==> config.mk <==
export PLATFORM = asap7
export DESIGN_NAME = dmem_arbiter_flat
export DESIGN_NICKNAME = d
export VERILOG_FILES = /design/src/rtl/dmem_pkg.sv /design/src/rtl/dmem_if.sv /design/src/rtl/dmem_load_ext.sv /design/src/rtl/dmem_arbiter.sv /design/src/flat_wrapper.sv
export SDC_FILE = /design/constraint.sdc
export NUM_CORES = 1
export LEC_CHECK = 0
export ABC_AREA = 1
export BUFFER_PORTS_ARGS = -buffer_cell BUFx3_ASAP7_75t_R
export CAP_MARGIN = 15
export CORE_MARGIN = 2
export CORE_UTILIZATION = 55
export CORNER = BC
export DETAILED_ROUTE_END_ITERATION = 10
export GPL_TIMING_DRIVEN = 0
export PLACE_DENSITY = 0.95
export SYNTH_ARGS = -nofsm -noshare
export SYNTH_HDL_FRONTEND = slang
export SYNTH_SLANG_ARGS = --single-unit
export TNS_END_PERCENT = 5
==> constraint.sdc <==
# times in ps, capacitances in fF
create_clock -name clk -period 465 [get_ports clk]
set_clock_uncertainty 15 [all_clocks]
set_input_delay 23.25 -clock clk [delete_from_list [all_inputs] [get_ports clk]]
set_output_delay 23.25 -clock clk [all_outputs]
set_load 3 [all_outputs]
==> src/rtl/dmem_pkg.sv <==
// rtl/dmem_pkg.sv - func3 encodings, port indices and FSM state type for the data-memory arbiter
package dmem_pkg;

    localparam logic [2:0] F3_LB  = 3'b000;
    localparam logic [2:0] F3_LH  = 3'b001;
    localparam logic [2:0] F3_LW  = 3'b010;
    localparam logic [2:0] F3_LBU = 3'b100;
    localparam logic [2:0] F3_LHU = 3'b101;

    localparam logic PORT_CPU = 1'b0;
    localparam logic PORT_LDR = 1'b1;

    typedef enum logic [1:0] {
        S_IDLE    = 2'd0,
        S_ISSUE   = 2'd1,
        S_CAPTURE = 2'd2
    } arb_state_t;

    // Unsigned access types only make sense for loads.
    function automatic logic func3_ok(input logic [2:0] f3, input logic we);
        logic ok;
        case (f3)
            F3_LB, F3_LH, F3_LW: ok = 1'b1;
            F3_LBU, F3_LHU:      ok = !we;
            default:             ok = 1'b0;
        endcase
        func3_ok = ok;
    endfunction

endpackage

==> src/rtl/dmem_if.sv <==
// rtl/dmem_if.sv - two-port request/response and shared-memory signal bundle
interface dmem_if;
    logic [1:0]       req_valid;
    logic [1:0]       req_ready;
    logic [1:0]       req_we;
    logic [1:0][2:0]  req_func3;
    logic [1:0][31:0] req_addr;
    logic [1:0][31:0] req_wdata;
    logic [1:0]       resp_valid;
    logic [31:0]      resp_rdata;
    logic             resp_err;
    logic [2:0]       mem_func3;
    logic [31:0]      mem_addr;
    logic [31:0]      mem_wdata;
    logic             mem_wen;
    logic [31:0]      mem_rdata;

    modport slave (
        input  req_valid, req_we, req_func3, req_addr, req_wdata, mem_rdata,
        output req_ready, resp_valid, resp_rdata, resp_err,
               mem_func3, mem_addr, mem_wdata, mem_wen
    );

    modport master (
        output req_valid, req_we, req_func3, req_addr, req_wdata, mem_rdata,
        input  req_ready, resp_valid, resp_rdata, resp_err,
               mem_func3, mem_addr, mem_wdata, mem_wen
    );
endinterface

==> src/rtl/dmem_load_ext.sv <==
// rtl/dmem_load_ext.sv - sign/zero extension of raw memory words for byte and half loads
module dmem_load_ext import dmem_pkg::*; (
    input  logic [2:0]  func3,
    input  logic [31:0] raw,
    output logic [31:0] ext
);
    always_comb begin
        ext = raw;
        case (func3)
            F3_LB:   ext = {{24{raw[7]}}, raw[7:0]};
            F3_LH:   ext = {{16{raw[15]}}, raw[15:0]};
            F3_LBU:  ext = {24'h0, raw[7:0]};
            F3_LHU:  ext = {16'h0, raw[15:0]};
            default: ext = raw;
        endcase
    end
endmodule

==> src/rtl/dmem_arbiter.sv <==
// rtl/dmem_arbiter.sv - two-port arbiter for a shared data memory; DMEM_ARB_RR_EN selects round-robin over fixed priority
module dmem_arbiter import dmem_pkg::*; #(
    parameter int ADDR_W = 24
) (
    input  logic    clk,
    input  logic    rst,
    dmem_if.slave   bus
);
    arb_state_t  state;
    logic        cur_port;
    logic        cur_we;
    logic [2:0]  cur_func3;
    logic        gnt_port;
    logic        any_valid;
    logic        req_legal;
    logic [31:0] ext_data;

    assign any_valid = |bus.req_valid;

`ifdef DMEM_ARB_RR_EN
    logic last_gnt;

    assign gnt_port = (&bus.req_valid) ? ~last_gnt : ~bus.req_valid[0];

    always_ff @(posedge clk or posedge rst) begin
        if (rst) begin
            last_gnt <= PORT_LDR;
        end else if (state == S_IDLE && any_valid) begin
            last_gnt <= gnt_port;
        end
    end
`else
    assign gnt_port = bus.req_valid[0] ? PORT_CPU : PORT_LDR;
`endif

    // Ready is combinational so a request can be taken in the cycle a response leaves.
    assign bus.req_ready = (state == S_IDLE && any_valid && !rst) ? (2'b01 << gnt_port) : 2'b00;

    assign req_legal = func3_ok(bus.req_func3[gnt_port], bus.req_we[gnt_port])
                    && ((bus.req_addr[gnt_port] >> ADDR_W) == 32'd0);

    dmem_load_ext u_ext (
        .func3 (cur_func3),
        .raw   (bus.mem_rdata),
        .ext   (ext_data)
    );

    always_ff @(posedge clk or posedge rst) begin
        if (rst) begin
            state          <= S_IDLE;
            cur_port       <= PORT_CPU;
            cur_we         <= 1'b0;
            cur_func3      <= '0;
            bus.resp_valid <= '0;
            bus.resp_err   <= 1'b0;
            bus.resp_rdata <= '0;
            bus.mem_wen    <= 1'b0;
            bus.mem_func3  <= '0;
            bus.mem_addr   <= '0;
            bus.mem_wdata  <= '0;
        end else begin
            bus.resp_valid <= '0;
            bus.resp_err   <= 1'b0;
            bus.mem_wen    <= 1'b0;
            case (state)
                S_IDLE: begin
                    if (any_valid) begin
                        cur_port  <= gnt_port;
                        cur_we    <= bus.req_we[gnt_port];
                        cur_func3 <= bus.req_func3[gnt_port];
                        if (req_legal) begin
                            // Memory outputs are loaded here so they are stable throughout ISSUE.
                            bus.mem_addr  <= bus.req_addr[gnt_port];
                            bus.mem_wdata <= bus.req_wdata[gnt_port];
                            bus.mem_func3 <= {1'b0, bus.req_func3[gnt_port][1:0]};
                            bus.mem_wen   <= bus.req_we[gnt_port];
                            state         <= S_ISSUE;
                        end else begin
                            bus.resp_valid <= 2'b01 << gnt_port;
                            bus.resp_err   <= 1'b1;
                            bus.resp_rdata <= '0;
                        end
                    end
                end
                S_ISSUE: begin
                    state <= S_CAPTURE;
                end
                S_CAPTURE: begin
                    bus.resp_valid <= 2'b01 << cur_port;
                    bus.resp_rdata <= cur_we ? 32'h0 : ext_data;
                    state          <= S_IDLE;
                end
                default: begin
                    state <= S_IDLE;
                end
            endcase
        end
    end
endmodule

==> src/flat_wrapper.sv <==
// flat-port wrapper written by rule: the top's interface ports become plain ports
module dmem_arbiter_flat import dmem_pkg::*;
#(
    parameter int ADDR_W = 24
)
  (clk, rst, bus_req_valid, bus_req_we, bus_req_func3, bus_req_addr, bus_req_wdata, bus_mem_rdata, bus_req_ready, bus_resp_valid, bus_resp_rdata, bus_resp_err, bus_mem_func3, bus_mem_addr, bus_mem_wdata, bus_mem_wen);
  dmem_if bus_i ();
  input  logic clk;
  input  logic rst;
  input wire logic [$bits(bus_i.req_valid)-1:0] bus_req_valid;
  input wire logic [$bits(bus_i.req_we)-1:0] bus_req_we;
  input wire logic [$bits(bus_i.req_func3)-1:0] bus_req_func3;
  input wire logic [$bits(bus_i.req_addr)-1:0] bus_req_addr;
  input wire logic [$bits(bus_i.req_wdata)-1:0] bus_req_wdata;
  input wire logic [$bits(bus_i.mem_rdata)-1:0] bus_mem_rdata;
  output wire logic [$bits(bus_i.req_ready)-1:0] bus_req_ready;
  output wire logic [$bits(bus_i.resp_valid)-1:0] bus_resp_valid;
  output wire logic [$bits(bus_i.resp_rdata)-1:0] bus_resp_rdata;
  output wire logic [$bits(bus_i.resp_err)-1:0] bus_resp_err;
  output wire logic [$bits(bus_i.mem_func3)-1:0] bus_mem_func3;
  output wire logic [$bits(bus_i.mem_addr)-1:0] bus_mem_addr;
  output wire logic [$bits(bus_i.mem_wdata)-1:0] bus_mem_wdata;
  output wire logic [$bits(bus_i.mem_wen)-1:0] bus_mem_wen;
  assign bus_i.req_valid = bus_req_valid;
  assign bus_i.req_we = bus_req_we;
  assign bus_i.req_func3 = bus_req_func3;
  assign bus_i.req_addr = bus_req_addr;
  assign bus_i.req_wdata = bus_req_wdata;
  assign bus_i.mem_rdata = bus_mem_rdata;
  assign bus_req_ready = bus_i.req_ready;
  assign bus_resp_valid = bus_i.resp_valid;
  assign bus_resp_rdata = bus_i.resp_rdata;
  assign bus_resp_err = bus_i.resp_err;
  assign bus_mem_func3 = bus_i.mem_func3;
  assign bus_mem_addr = bus_i.mem_addr;
  assign bus_mem_wdata = bus_i.mem_wdata;
  assign bus_mem_wen = bus_i.mem_wen;
  dmem_arbiter #(.ADDR_W(ADDR_W)) u_core (.clk(clk), .rst(rst), .bus(bus_i));
endmodule
# [After elaboration in Yosys (flattened, before gate mapping)]
# Index checks and enable logic that the tools add are counted.
[word_totals] wordCells=71 reg_bits=109 out_inout_bits=105 input_bits=172
[classes] eq_ne=12 reduce_logical=17 mux=28 order_cmp=1 shifts=2
[op_table] op="two-way mux 32 bit" n=7
[op_table] op="one-hot mux 32 bit (4 select lines)" n=1
[op_table] op="one-hot mux 32 bit (2 select lines)" n=1
[op_table] op="logical NOT 32 bit" n=1
[op_table] op="== test 3 bit, second input constant" n=4
[op_table] op="two-way mux 2 bit" n=5
[op_table] op="two-way mux 1 bit" n=9
[op_table] op="one-hot mux 2 bit (2 select lines)" n=2
[op_table] op="== test 3 x 1 -> 1 bit, second input constant" n=2
[op_table] op="logical NOT 3 bit" n=2
[op_table] op="two-way mux 3 bit" n=2
[op_table] op="AND reduction 3 bit" n=2
[op_table] op="!= test 2 x 1 -> 1 bit, second input constant" n=2
[op_table] op="AND reduction 2 bit" n=2
[op_table] op="OR reduction 2 bit" n=2
[op_table] op="left shift 1 x 1 -> 2 bit, first input constant" n=2
[op_table] op="== test 3 x 2 -> 1 bit, second input constant" n=1
[op_table] op="logical AND 1 bit" n=3
[op_table] op="OR reduction 3 bit" n=1
[op_table] op="== test 2 x 1 -> 1 bit, second input constant" n=1
[op_table] op="== test 2 bit, second input constant" n=1
[op_table] op="logical NOT 1 bit" n=2
[op_table] op="logical NOT 2 bit" n=1
[op_table] op="less-than comparator 1 x 2 -> 1 bit, second input constant" n=1
[op_table] op="other kinds (3)" n=3

# [Longest topological paths before layout]
# Gate-level depths: netlist (run 1).
[logic_depth] ltp_word=10 depth_mapped=12 mapped_depth_nobuf=9

# [Modules after synthesis]
# From an unflattened synthesis (run 1), not the netlist that was laid out.
[hier_totals] cells_unflattened=728 hier_area_um2=100.412
[modules_own_cells] module="dmem_arbiter" area_each_um2=92.889 instances=1 seq_area_each_um2=41.320 cells_per_inst=660
[modules_own_cells] module="dmem_load_ext" area_each_um2=7.523 instances=1 seq_area_each_um2=0.000 cells_per_inst=68

# [Least setup slack after synthesis (run 1)]
# No wires, ideal clock.
[synth_timing] path_type="in2out" startpoint="in rst" endpoint="out bus_req_ready[0]" required_ps=426.8 arrival_ps=307.1 path_slack_ps=119.6 path_stages=2 n_path_buf=0 path_cell_list="INVx1 > AND2x2"
[synth_between] elab_chain_cells=3
[synth_rtl] element="from (decl)" line_no="flat_wrapper.sv:9" source="input logic rst;"
[synth_rtl] element="logical NOT 1 bit" line_no="dmem_arbiter.sv:37" source="assign bus.req_ready = (state == S_IDLE && any_valid && !rst) ? (2'b01 << gnt_port) : 2'b00;"
[synth_rtl] element="logical AND 1 bit" line_no="dmem_arbiter.sv:37"
[synth_rtl] element="two-way mux 2 bit" line_no="dmem_arbiter.sv:37"
[synth_rtl] element="to (decl)" line_no="flat_wrapper.sv:16" source="output wire logic [$bits(bus_i.req_ready)-1:0] bus_req_ready;"
# Every way passes these cells.

# [Worst setup path after layout (run 1)]
[layout_timing] startpoint="reg u_core.state[0]" endpoint="out bus_req_ready[1]"
[layout_between] elab_chain_cells=4
[layout_rtl] element="from (decl)" line_no="dmem_arbiter.sv:9" source="arb_state_t state;"
[layout_rtl] element="from (signal assigned)" line_no="dmem_arbiter.sv:50" source="state <= S_IDLE;"
[layout_rtl] element="from (signal assigned)" line_no="dmem_arbiter.sv:77" source="state <= S_ISSUE;"
[layout_rtl] element="from (signal assigned)" line_no="dmem_arbiter.sv:86" source="state <= S_CAPTURE;"
[layout_rtl] element="logical NOT 2 bit" line_no="dmem_arbiter.sv:37"
[layout_rtl] element="logical AND 1 bit (2 in a row)" line_no="dmem_arbiter.sv:37"
[layout_rtl] element="two-way mux 2 bit" line_no="dmem_arbiter.sv:37"
# Every way passes these cells.

==> reports/qor.csv, run 1 <==
stage,metric,value,unit
run_status,status,"finished, violations left",
run_status,violations,hold timing,
worst_setup_path,cp_top_family,flip-flops,
die,die_w,17.1,um
power,p_per_area,5450,nW/um^2
die,coreArea,165,um^2
place,routabilityCongestion,0.571,
die,die_y,17.1,um
finish,diodes,0,
sta,drv_slew,0,
drt,m4_length,555,um
cts,h-tree-depth,3,
cts,clkSlewWorstSetupHoldPaths,25,ps
finish,final_cell_area,151,um^2
place,place_area,126,um^2
global_route,grt_max_degree,43,
sta,setup-tns-final,0,ps
yosys,ys_seq_area_share,43.9,%
worst_setup_path,crit_type,register to output port,
cts,cts_buffers,9,
finish,drive_gt1_share,53.4,%
finish,areaGrowthSynthToFinish,60.8,%
finish,mostFrequentLayoutCell,BUFx2,
yosys,yosysWarningCount,1,
cts,clkLatencyLatePin,51,ps
sta,setup_viol,0,
finish,final_cell_mix,"BUFx2, BUFx3, OAI21x1, INVx1",
power,peakVddDrop,2.38,mV
global_route,grt_pass1_wl,4940,um
drt,antenna_left,0,
die,io_pins,277,
cts,cts_num_sinks,109,
drt,drc,0,
sta,setup_ws,209,ps
drt,routed_wl,3770,um
worst_setup_path,path_buf_inv,2,
place,place_ws,245,ps
sta,final-hold-violation-count,1,
global_route,grt_pass1_vias,9062,
worst_hold_path,hold_path_class,input port to register,
yosys,avgSynthCellArea,0.137,um^2
cts,cts_setup_buffers,0,
drt,wl_per_cell,2.51,um
worst_setup_path,end_kind,output port,
power,p_leak,86.8,nW
sta,rsz0062_at_grt,no,
die,rows,47,
job,maxCapViolCount,0,
die,die_area,292,um^2
drt,m3_length,1960,um
yosys,synthCells,689,
worst_setup_path,crit_fanout,10,
finish,fill_cells,476,
die,initial_utilization,57.0,%
global_route,track_usage,13.7,%
drt,drt-m2-wl,947,um
place,dp_hpwl,2160,um
worst_setup_path,cp.required,427,ps
sta,tightest_slew,138,ps
drt,drtIter0Drc,163,
finish,fin_nets,1574,
place,portBuffers,274,
yosys,netlist_area,94.1,um^2
yosys,ys_types,26,
worst_setup_path,slowest_delay,57,ps
drt,firstDrtPassIters,4,
yosys,ys_ff_latch,109,
cts,cts_tree,done,
cts,cts-root-buf,BUFx4,
drt,viasPerCell,6.62,
worst_setup_path,crit_chain,"OA21x2, AND2x4, BUFx2, AND3x1, BUFx3",
sta,fin_crit_sh,55.1,%
worst_setup_path,slowest_stage,DFFASRHQNx1,
worst_setup_path,start_kind,register,
global_route,grt_overflow,0,
cts,clock_path_buffers,2,
sta,slew_headroom,56.8,%
sta,holdWs,-0.00539,ps
sta,min_period,256,ps
drt,vias,9943,
worst_setup_path,cp.arrival,218,ps
sta,max_freq,3.90,GHz
==> cells in the mapped netlist <==
cell | n | area [um^2]
BUFx12f | 3 | 0.787
NAND2x1 | 35 | 3.06
BUFx3 | 12 | 1.05
BUFx6f | 6 | 0.875
AND2x4 | 1 | 0.146
AO21x1 | 12 | 1.05
NOR2x2 | 1 | 0.146
NAND3x1 | 1 | 0.160
AND2x2 | 86 | 7.52
AOI21x1 | 57 | 6.65
DFFASRHQNx1 | 109 | 41.3
OA21x2 | 1 | 0.102
AND3x1 | 6 | 0.525
NAND2x2 | 3 | 0.437
TIEHIx1 | 1 | 0.0437
BUFx4f | 1 | 0.117
NOR2x1 | 16 | 1.40
AO22x1 | 1 | 0.131
OAI21x1 | 178 | 20.8
OA211x2 | 1 | 0.117
BUFx4 | 1 | 0.102
INVx2 | 1 | 0.0583
BUFx2 | 23 | 1.68
TIELOx1 | 1 | 0.0437
INVx1 | 131 | 5.73
OR2x2 | 1 | 0.0875
==> worst min-delay path, delay by kind of cell <==
| family | cells | cell delay [ps] |
|---|---|---|
| and+or+nand+nor | 1 | 13 |
| AOI/OAI and AO/OA | 2 | 11 |
| buffers and inverters | 3 | 34 |
==> flip-flops by register name (all words and copies together) (netlist names), 2 cells and up <==
register and flops:
u_core.bus.mem_func3 2, u_core.bus.mem_wdata 32, u_core.bus.mem_addr 32, u_core.bus.resp_rdata 32, u_core.bus.resp_valid 2, u_core.state 2
u_core.cur_func3 3
==> where the power goes <==
group	total (mW)	switching, mW	internal [mW]
sequential	0.254	0.00955	0.244
combinational	0.352	0.179	0.172
clock	0.219	0.126	0.0931
total	0.824	0.315	0.510
==> layout make-up <==
class	instances	area [um^2]	area share [%]
clock inverter	3	0.292	0.193
clock buffer	13	1.63	1.08
timing repair buffer	594	47.8	31.6
tap	94	2.74	1.81
inverter	132	5.80	3.84
buffer	46	4.61	3.05
multi-input combinational	400	42.3	28.0
tie	110	4.81	3.18
sequential	109	41.3	27.3
==> path summary, 6_finish.rpt <==
check | from | endpoint | slack [ps] | depth (start not counted)
min in group asynchronous | rst | u_core.bus.mem_addr[25] | 5 | 4
hold reg to reg | u_core.bus.resp_rdata[2] | u_core.bus.resp_rdata[2] | 24 | 1
max in group asynchronous | rst | u_core.state[1] | 345 | 5
setup reg to reg | u_core.cur_func3[1] | u_core.bus.resp_rdata[18] | 242 | 7
setup / recovery | u_core.state[0] | bus_req_ready[1] | 209 | 5
hold / removal | bus_req_wdata[6] | u_core.bus.mem_wdata[6] | -0.005 | 6
==> cells by family after synthesis <==
group / Yosys count / share of synthesized area, %
buf+inv: 178 / 11.0
flops: 109 / 43.9
other cells: 2 / 0.0930
compound gates: 250 / 30.6
simple gates: 150 / 14.3
==> layer usage <==
layer	global-route usage [%]	vias up	share of wire (%)
M1	-	3465	-
M2	24.2	5186	25
M3	29.8	1062	52
M4	6.25	226	15
M5	6.44	4	8.2
M6	0	0	0
M7	0	-	0
==> through the flow <==
stage / power, mW / hold WS [ps] / std cells / utilization (%)
after global placement: 0.518 / 22.7 / 1165 / 76.0
after CTS: 0.785 / -29.4 / 1423 / 88.2
after detailed placement: 0.523 / 23.0 / 1167 / 76.4
after floorplan: 0.424 / 10.7 / 797 / -
final: 0.824 / -0.00539 / 1501 / 91.6
after global routing: 0.843 / -0.158 / 1501 / 91.6
==> repair_timing <==
action,CTS,global route
hold buffers,240,78
resized for setup,0,0
hold endpoints to repair,131,72
Power figures use the tool's default switching activity.
==> run 2: changes to the inputs <==
--- a/config.mk
+++ b/config.mk
@@ -9,11 +9,11 @@
 export BUFFER_PORTS_ARGS = -buffer_cell BUFx3_ASAP7_75t_R
 export CAP_MARGIN = 15
 export CORE_MARGIN = 2
-export CORE_UTILIZATION = 55
+export CORE_UTILIZATION = 46
 export CORNER = BC
 export DETAILED_ROUTE_END_ITERATION = 10
 export GPL_TIMING_DRIVEN = 0
-export PLACE_DENSITY = 0.95
+export PLACE_DENSITY = 0.9
 export SYNTH_ARGS = -nofsm -noshare
 export SYNTH_HDL_FRONTEND = slang
 export SYNTH_SLANG_ARGS = --single-unit
==> constraint.sdc (replaced) <==
# times in ps, capacitances in fF
create_clock -name clk -period 210 [get_ports clk]
set_clock_uncertainty 15 [all_clocks]
set_input_delay 10.5 -clock clk [delete_from_list [all_inputs] [get_ports clk]]
set_output_delay 10.5 -clock clk [all_outputs]
set_load 3 [all_outputs]
==> reports/qor.csv, run 2 (same netlist as run 1, synthesis figures left out) <==
stage,metric,value,unit,change
run_status,status,"finished, violations left",,
run_status,violations,setup timing,,
global_route,grt_pass1_vias,8580,,-5.3%
worst_setup_path,crit_path_start,rst,,
worst_setup_path,start_kind,input port,,
worst_setup_path,slowest_delay,29,ps,-28 ps
worst_setup_path,crit_type,input port to output port,,
cts,clkSlewWorstSetupHoldPaths,27,ps,+2 ps
drt,vias,10200,,+2.5%
power,p_comb_share,44.3,%,+1.7 points
finish,drive_gt1_share,58.0,%,+4.5 points
drt,viasPerCell,6.13,,-7.4%
worst_setup_path,crit_chain,"BUFx2, BUFx2, BUFx3, INVx4, BUFx16f, BUFx2, BUFx2, BUFx16f, AND2x2, BUFx3",,
power,p_clk_share,25.8,%,-0.8 points
sta,tightest_slew,145,ps,+6.33 ps
worst_setup_path,slowest_stage,AND2x2,,
cts,cts_tree,done,,
place,portBuffers,274,,unchanged
worst_setup_path,ff2ff_path_depth,7,,unchanged
worst_setup_path,end_kind,output port,,
power,p_leak,93.4,nW,+7.7%
drt,routed_wl,3640,um,-3.5%
drt,drc,0,,unchanged
die,die_y,18.3,um,+7.2%
worst_setup_path,reg2reg_to,u_core.bus.resp_rdata[24],,
finish,diodes,0,,unchanged
worst_setup_path,worstReg2RegStart,u_core.cur_func3[1],,
die,die_area,335,um^2,+15%
power,p_per_area,11600,nW/um^2,+110%
cts,clock_path_buffers,2,,unchanged
power,seqPwrFrac,29.8,%,-1.0 points
finish,mostFrequentLayoutCell,BUFx2,,
drt,antenna_left,0,,unchanged
power,peakVddDrop,5.13,mV,+120%
place,placed_cells,1177,,+0.86%
cts,h-tree-depth,3,,unchanged
power,total_power,1.88,mW,+130%
die,coreArea,199,um^2,+21%
global_route,track_usage,10.7,%,-3.0 points
sta,slew_headroom,54.8,%,-2.0 points
place,routabilityCongestion,0.575,,+0.58%
sta,setup_viol,1,,+1
sta,setup_ws,-0.368,ps,-209 ps
worst_setup_path,crit_fanout,39,,+29
global_route,grt_pass1_wl,4590,um,-7.1%
sta,drv_slew,0,,unchanged
job,maxCapViolCount,0,,unchanged
sta,rsz0062_at_grt,yes,,
cts,cts_buffers,9,,unchanged
worst_setup_path,cp.required,185,ps,-242 ps
cts,clkLatencyLatePin,50,ps,-2 ps
finish,fin_nets,1725,,+9.6%
power,switching_share,37.2,%,-0.97 points
worst_setup_path,cp-endpoint,bus_req_ready[0],,
drt,firstDrtPassIters,4,,unchanged
finish,areaGrowthSynthToFinish,73.0,%,
finish,reg.largest.list,"u_core.bus.mem_addr (32), u_core.bus.mem_wdata (32), u_core.bus.resp_rdata (32)",,
place,place_area,126,um^2,+0.24%
sta,min_period,210,ps,
die,rows,52,,+11%
place,dp_hpwl,2140,um,-0.89%
cts,cts_num_sinks,109,,unchanged
die,die_w,18.3,um,+7.2%
sta,fin_crit_sh,100,%,
worst_setup_path,cp_common_cell,BUFx2,,
sta,final-hold-violation-count,0,,-1
worst_hold_path,hold_path_class,input port to register,,
cts,cts-root-buf,BUFx4,,
finish,final_cell_mix,"BUFx2, BUFx3, OAI21x1, INVx1",,
finish,fin_cells,1662,,+11%
finish,final_cell_area,163,um^2,+7.6%
drt,wl_per_cell,2.19,um,-13%
sta,max_freq,4.75,GHz,
die,initial_utilization,47.2,%,-9.8 points
drt,drtIter0Drc,157,,-3.7%
worst_setup_path,reg2reg_slack,3,ps,-238 ps
power,internal_power,1.18,mW,+130%
die,io_pins,277,,unchanged
global_route,grt_max_degree,41,,-4.7%
global_route,grt_overflow,0,,unchanged
worst_setup_path,cp.arrival,185,ps,-33 ps
power,p_sw,700,uW,+120%
## run 2: changes by cell type in the layout (fill, tap and decap cells not counted), sizes merged
cell,delta
BUF,+151
## run 2: final cells by class
cell class | instances | area [um^2]
Buffer | 45 | 4.61
Clock buffer | 13 | 1.68
Clock inverter | 3 | 0.292
Fill cell | 714 | 36.6
Inverter | 132 | 5.83
Multi-Input combinational cell | 400 | 42.3
Sequential cell | 109 | 41.3
Tap cell | 104 | 3.03
Tie cell | 110 | 4.81
Timing Repair Buffer | 746 | 58.9
## run 2: power by group through the flow
stage	combinational [mW]	clock (mW)	sequential, mW
CTS	0.698	0.483	0.559
global route	0.862	0.504	0.563
floorplan	0.365	0	0.573
finish	0.834	0.485	0.561
detailed placement	0.582	0	0.576
global placement	0.572	0	0.575
## run 2: stage by stage
step	setup TNS [ps]	utilization [%]	worst slack, ps	hold WS (ps)
floorplan	0	-	10.5	-2.01
global placement	-108	63.1	-47.5	9.85
detailed placement	-27.9	63.4	-3.60	10.2
CTS	0	73.2	0.699	-46.0
global route	-2.18	81.6	-1.50	-0.679
finish	-0.368	81.6	-0.368	1.23
## run 2: what timing repair did
| action | in CTS | in global routing |
|---|---|---|
| hold buffers | 239 | 229 |
| endpoints found under the setup margin | 11 | 19 |
| resized for setup | 1 | 4 |
| cloned | 0 | 0 |
| hold endpoints to repair | 169 | 161 |
| setup buffers | 1 | 1 |
## run 2: worst min path at each step
stage	start	endpoint	slack, ps	depth (start not counted)
finish	bus_req_addr[19]	u_core.bus.mem_addr[19]	1	7
global route	bus_req_addr[19]	u_core.bus.mem_addr[19]	-0.7	7
CTS	rst	u_core.bus.mem_addr[30]	-46	2
detailed placement	bus_mem_rdata[6]	u_core.bus.resp_rdata[6]	10	3
global placement	bus_mem_rdata[2]	u_core.bus.resp_rdata[2]	10	3
floorplan	bus_mem_rdata[0]	u_core.bus.resp_rdata[0]	-2	2
## run 2: per-layer routing
metal	vias up	wire, um	global-route usage, %
M1	3767	-	-
M2	5370	1030	20.2
M3	865	1880	21.9
M4	183	474	5.16
M5	4	245	5.09
M6	2	0	0
M7	-	6	0.167
## run 2: critical path, delay by kind of cell
family,cells,cell delay (ps)
AND/OR/NAND/NOR,1,29
buffers and inverters,9,119
==> run 3: changes to the inputs <==
--- a/config.mk
+++ b/config.mk
@@ -8,12 +8,15 @@
 export ABC_AREA = 1
 export BUFFER_PORTS_ARGS = -buffer_cell BUFx3_ASAP7_75t_R
 export CAP_MARGIN = 15
+export CELL_PAD_IN_SITES_DETAIL_PLACEMENT = 1
+export CELL_PAD_IN_SITES_GLOBAL_PLACEMENT = 1
 export CORE_MARGIN = 2
-export CORE_UTILIZATION = 46
+export CORE_UTILIZATION = 35
 export CORNER = BC
 export DETAILED_ROUTE_END_ITERATION = 10
 export GPL_TIMING_DRIVEN = 0
 export PLACE_DENSITY = 0.9
+export SETUP_SLACK_MARGIN = 2.0
 export SYNTH_ARGS = -nofsm -noshare
 export SYNTH_HDL_FRONTEND = slang
 export SYNTH_SLANG_ARGS = --single-unit
==> reports/qor.csv, run 3 (same netlist as run 1, synthesis figures left out) <==
stage,metric,value,unit,change
run_status,status,finished clean,,
cts,cts_buffers,9,,unchanged
sta,fin_crit_sh,97.8,%,-2.4 points
worst_setup_path,crit_chain,"OA21x2, AND2x4, AND3x1, BUFx3",,
finish,diodes,0,,unchanged
worst_setup_path,end_kind,output port,,
worst_setup_path,reg2reg_to,u_core.bus.resp_rdata[21],,
finish,final_cell_mix,"BUFx2, BUFx3, OAI21x1, INVx1",,
place,routabilityCongestion,0.538,,-6.3%
worst_setup_path,slowest_delay,46,ps,+17 ps
worst_hold_path,whs_path_depth,7,,unchanged
sta,rsz0062_at_grt,yes,,
worst_setup_path,crit_fanout,13,,-67%
place,dp_hpwl,2370,um,+11%
worst_setup_path,ff2ff_path_depth,6,,-1
finish,fill_cells,2207,,+210%
cts,cts_num_sinks,109,,unchanged
sta,min_period,205,ps,-5.03 ps
worst_setup_path,reg2reg_slack,5,ps,+2 ps
worst_setup_path,slowest_stage,DFFASRHQNx1,,
finish,mostFrequentLayoutCell,BUFx2,,
global_route,grt_pass1_wl,5160,um,+12%
drt,vias,10500,,+3.1%
cts,clkLatencyLatePin,51,ps,about the same
worst_setup_path,cp.required,185,ps,about the same
drt,routed_wl,4520,um,+24%
worst_setup_path,start_kind,register,,
power,p_per_area,11700,nW/um^2,+0.86%
power,peakVddDrop,4.44,mV,-13%
worst_hold_path,min_from,bus_req_wdata[34],,
drt,viasPerCell,6.16,,+0.41%
die,initial_utilization,35.6,%,-12 points
global_route,track_usage,9.99,%,-0.71 points
worst_setup_path,cp_top_family,flip-flops,,
worst_setup_path,path_buf_inv,1,,-8
drt,wl_per_cell,2.65,um,+21%
worst_setup_path,cp.arrival,180,ps,-5 ps
cts,cts_tree,done,,
sta,setup_viol,0,,-1
finish,reg.largest.list,"u_core.bus.mem_addr (32), u_core.bus.mem_wdata (32), u_core.bus.resp_rdata (32)",,
cts,clock_path_buffers,2,,unchanged
drt,drc,0,,unchanged
global_route,grt_overflow,0,,unchanged
die,die_area,416,um^2,+24%
sta,max_freq,4.87,GHz,+2.4%
job,maxCapViolCount,0,,unchanged
worst_hold_path,hold_path_class,input port to register,,
global_route,grt_max_degree,61,,+49%
power,p_leak,94.4,nW,+1.1%
cts,clkSlewWorstSetupHoldPaths,26,ps,-2 ps
die,coreArea,264,um^2,+32%
place,place_area,127,um^2,+0.12%
sta,final-hold-violation-count,0,,unchanged
sta,slew_headroom,43.6,%,-11 points
finish,fin_cells,1706,,+2.6%
cts,h-tree-depth,3,,unchanged
die,die_w,20.4,um,+11%
cts,cts-root-buf,BUFx4,,
sta,tightest_slew,181,ps,+36.0 ps
die,die_y,20.4,um,+11%
finish,areaGrowthSynthToFinish,75.7,%,
finish,post-route-util,62.6,%,-19 points
drt,firstDrtPassIters,4,,unchanged
die,io_pins,277,,unchanged
worst_setup_path,worstReg2RegStart,u_core.state[1],,
place,portBuffers,274,,unchanged
power,total_power,1.93,mW,+2.4%
die,rows,60,,+15%
drt,antenna_left,0,,unchanged
worst_hold_path,min_to,u_core.bus.mem_wdata[2],,
worst_setup_path,crit_type,register to output port,,
finish,fin_nets,1753,,+1.6%
finish,drive_gt1_share,58.8,%,+0.81 points
finish,final_cell_area,165,um^2,+1.6%
global_route,grt_pass1_vias,9024,,+5.2%
sta,drv_slew,0,,unchanged
drt,drtIter0Drc,160,,+1.9%
place,placed_cells,1192,,+1.3%
-- run 3: cell types whose count changed in the layout (fill, tap and decap cells not counted), moves of 2 or more --
cell    before  now
BUFx12       1    3
BUFx2      487  515
BUFx8        3    0
INVx3        0    2
INVx4        2    0
-- run 3: worst reg2reg max path, stage by stage, from the launching register on --
cell         delay, ps
DFFASRHQNx1         50
INVx1               16
AND3x1              23
BUFx2               28
BUFx3               34
OAI21x1             17
OAI21x1              9
-- run 3: where the power goes --
part           internal [mW]  switching (mW)  total [mW]
clock                  0.215           0.289       0.505
sequential             0.541          0.0217       0.563
combinational          0.436           0.423       0.859
total                   1.19           0.734        1.93
-- run 3: metrics by stage --
step	worst slack, ps	TNS [ps]	hold WS, ps
floorplan	10.5	0	-2.01
global route	-3.01	-3.01	-0.889
finish	4.66	0	0.916
CTS	2.39	0	-35.9
global placement	-57.1	-139	9.83
detailed placement	-4.85	-45.7	10.1
-- run 3: timing repair --
action | CTS | global route
hold buffers | 244 | 253
setup buffers | 1 | 1
resized for setup | 2 | 5
endpoints found under the hold margin | 148 | 106
setup endpoints to repair | 11 | 23
-- run 3: final cells by class --
| class | instances | area (um^2) | area share (%) |
|---|---|---|---|
| Timing Repair Buffer | 774 | 60.7 | 36.7 |
| Multi-Input combinational cell | 400 | 42.3 | 25.6 |
| Sequential cell | 109 | 41.3 | 25.0 |
| Inverter | 132 | 5.83 | 3.53 |
| Tie cell | 110 | 4.81 | 2.91 |
| Buffer | 45 | 4.65 | 2.81 |
| Tap cell | 120 | 3.50 | 2.12 |
| Clock buffer | 12 | 1.62 | 0.979 |
| Clock inverter | 4 | 0.598 | 0.362 |
-- run 3: worst max-delay path by stage --
| stage | startpoint | slack [ps] | to | depth (start not counted) |
|---|---|---|---|---|
| 2_1_floorplan | u_core.cur_func3[1] | 11 | u_core.bus.resp_rdata[15] | 7 |
| 3_3_place_gp | rst | -57 | bus_req_ready[0] | 4 |
| 3_5_place_dp | u_core.cur_func3[1] | -5 | u_core.bus.resp_rdata[18] | 7 |
| 4_1_cts | u_core.cur_func3[1] | 2 | u_core.bus.resp_rdata[21] | 7 |
| 5_1_grt | u_core.state[0] | -3 | bus_req_ready[1] | 4 |
| 6_report | u_core.state[0] | 5 | bus_req_ready[1] | 4 |
-- run 3: metal layers --
metal / track usage [%] / wire length (um) / vias to the layer above
M7: 0 / 0 / -
M6: 0 / 0 / 0
M5: 4.48 / 340 / 0
M4: 4.36 / 463 / 227
M3: 21.8 / 2440 / 782
M2: 18.0 / 1270 / 5672
M1: - / - / 3823
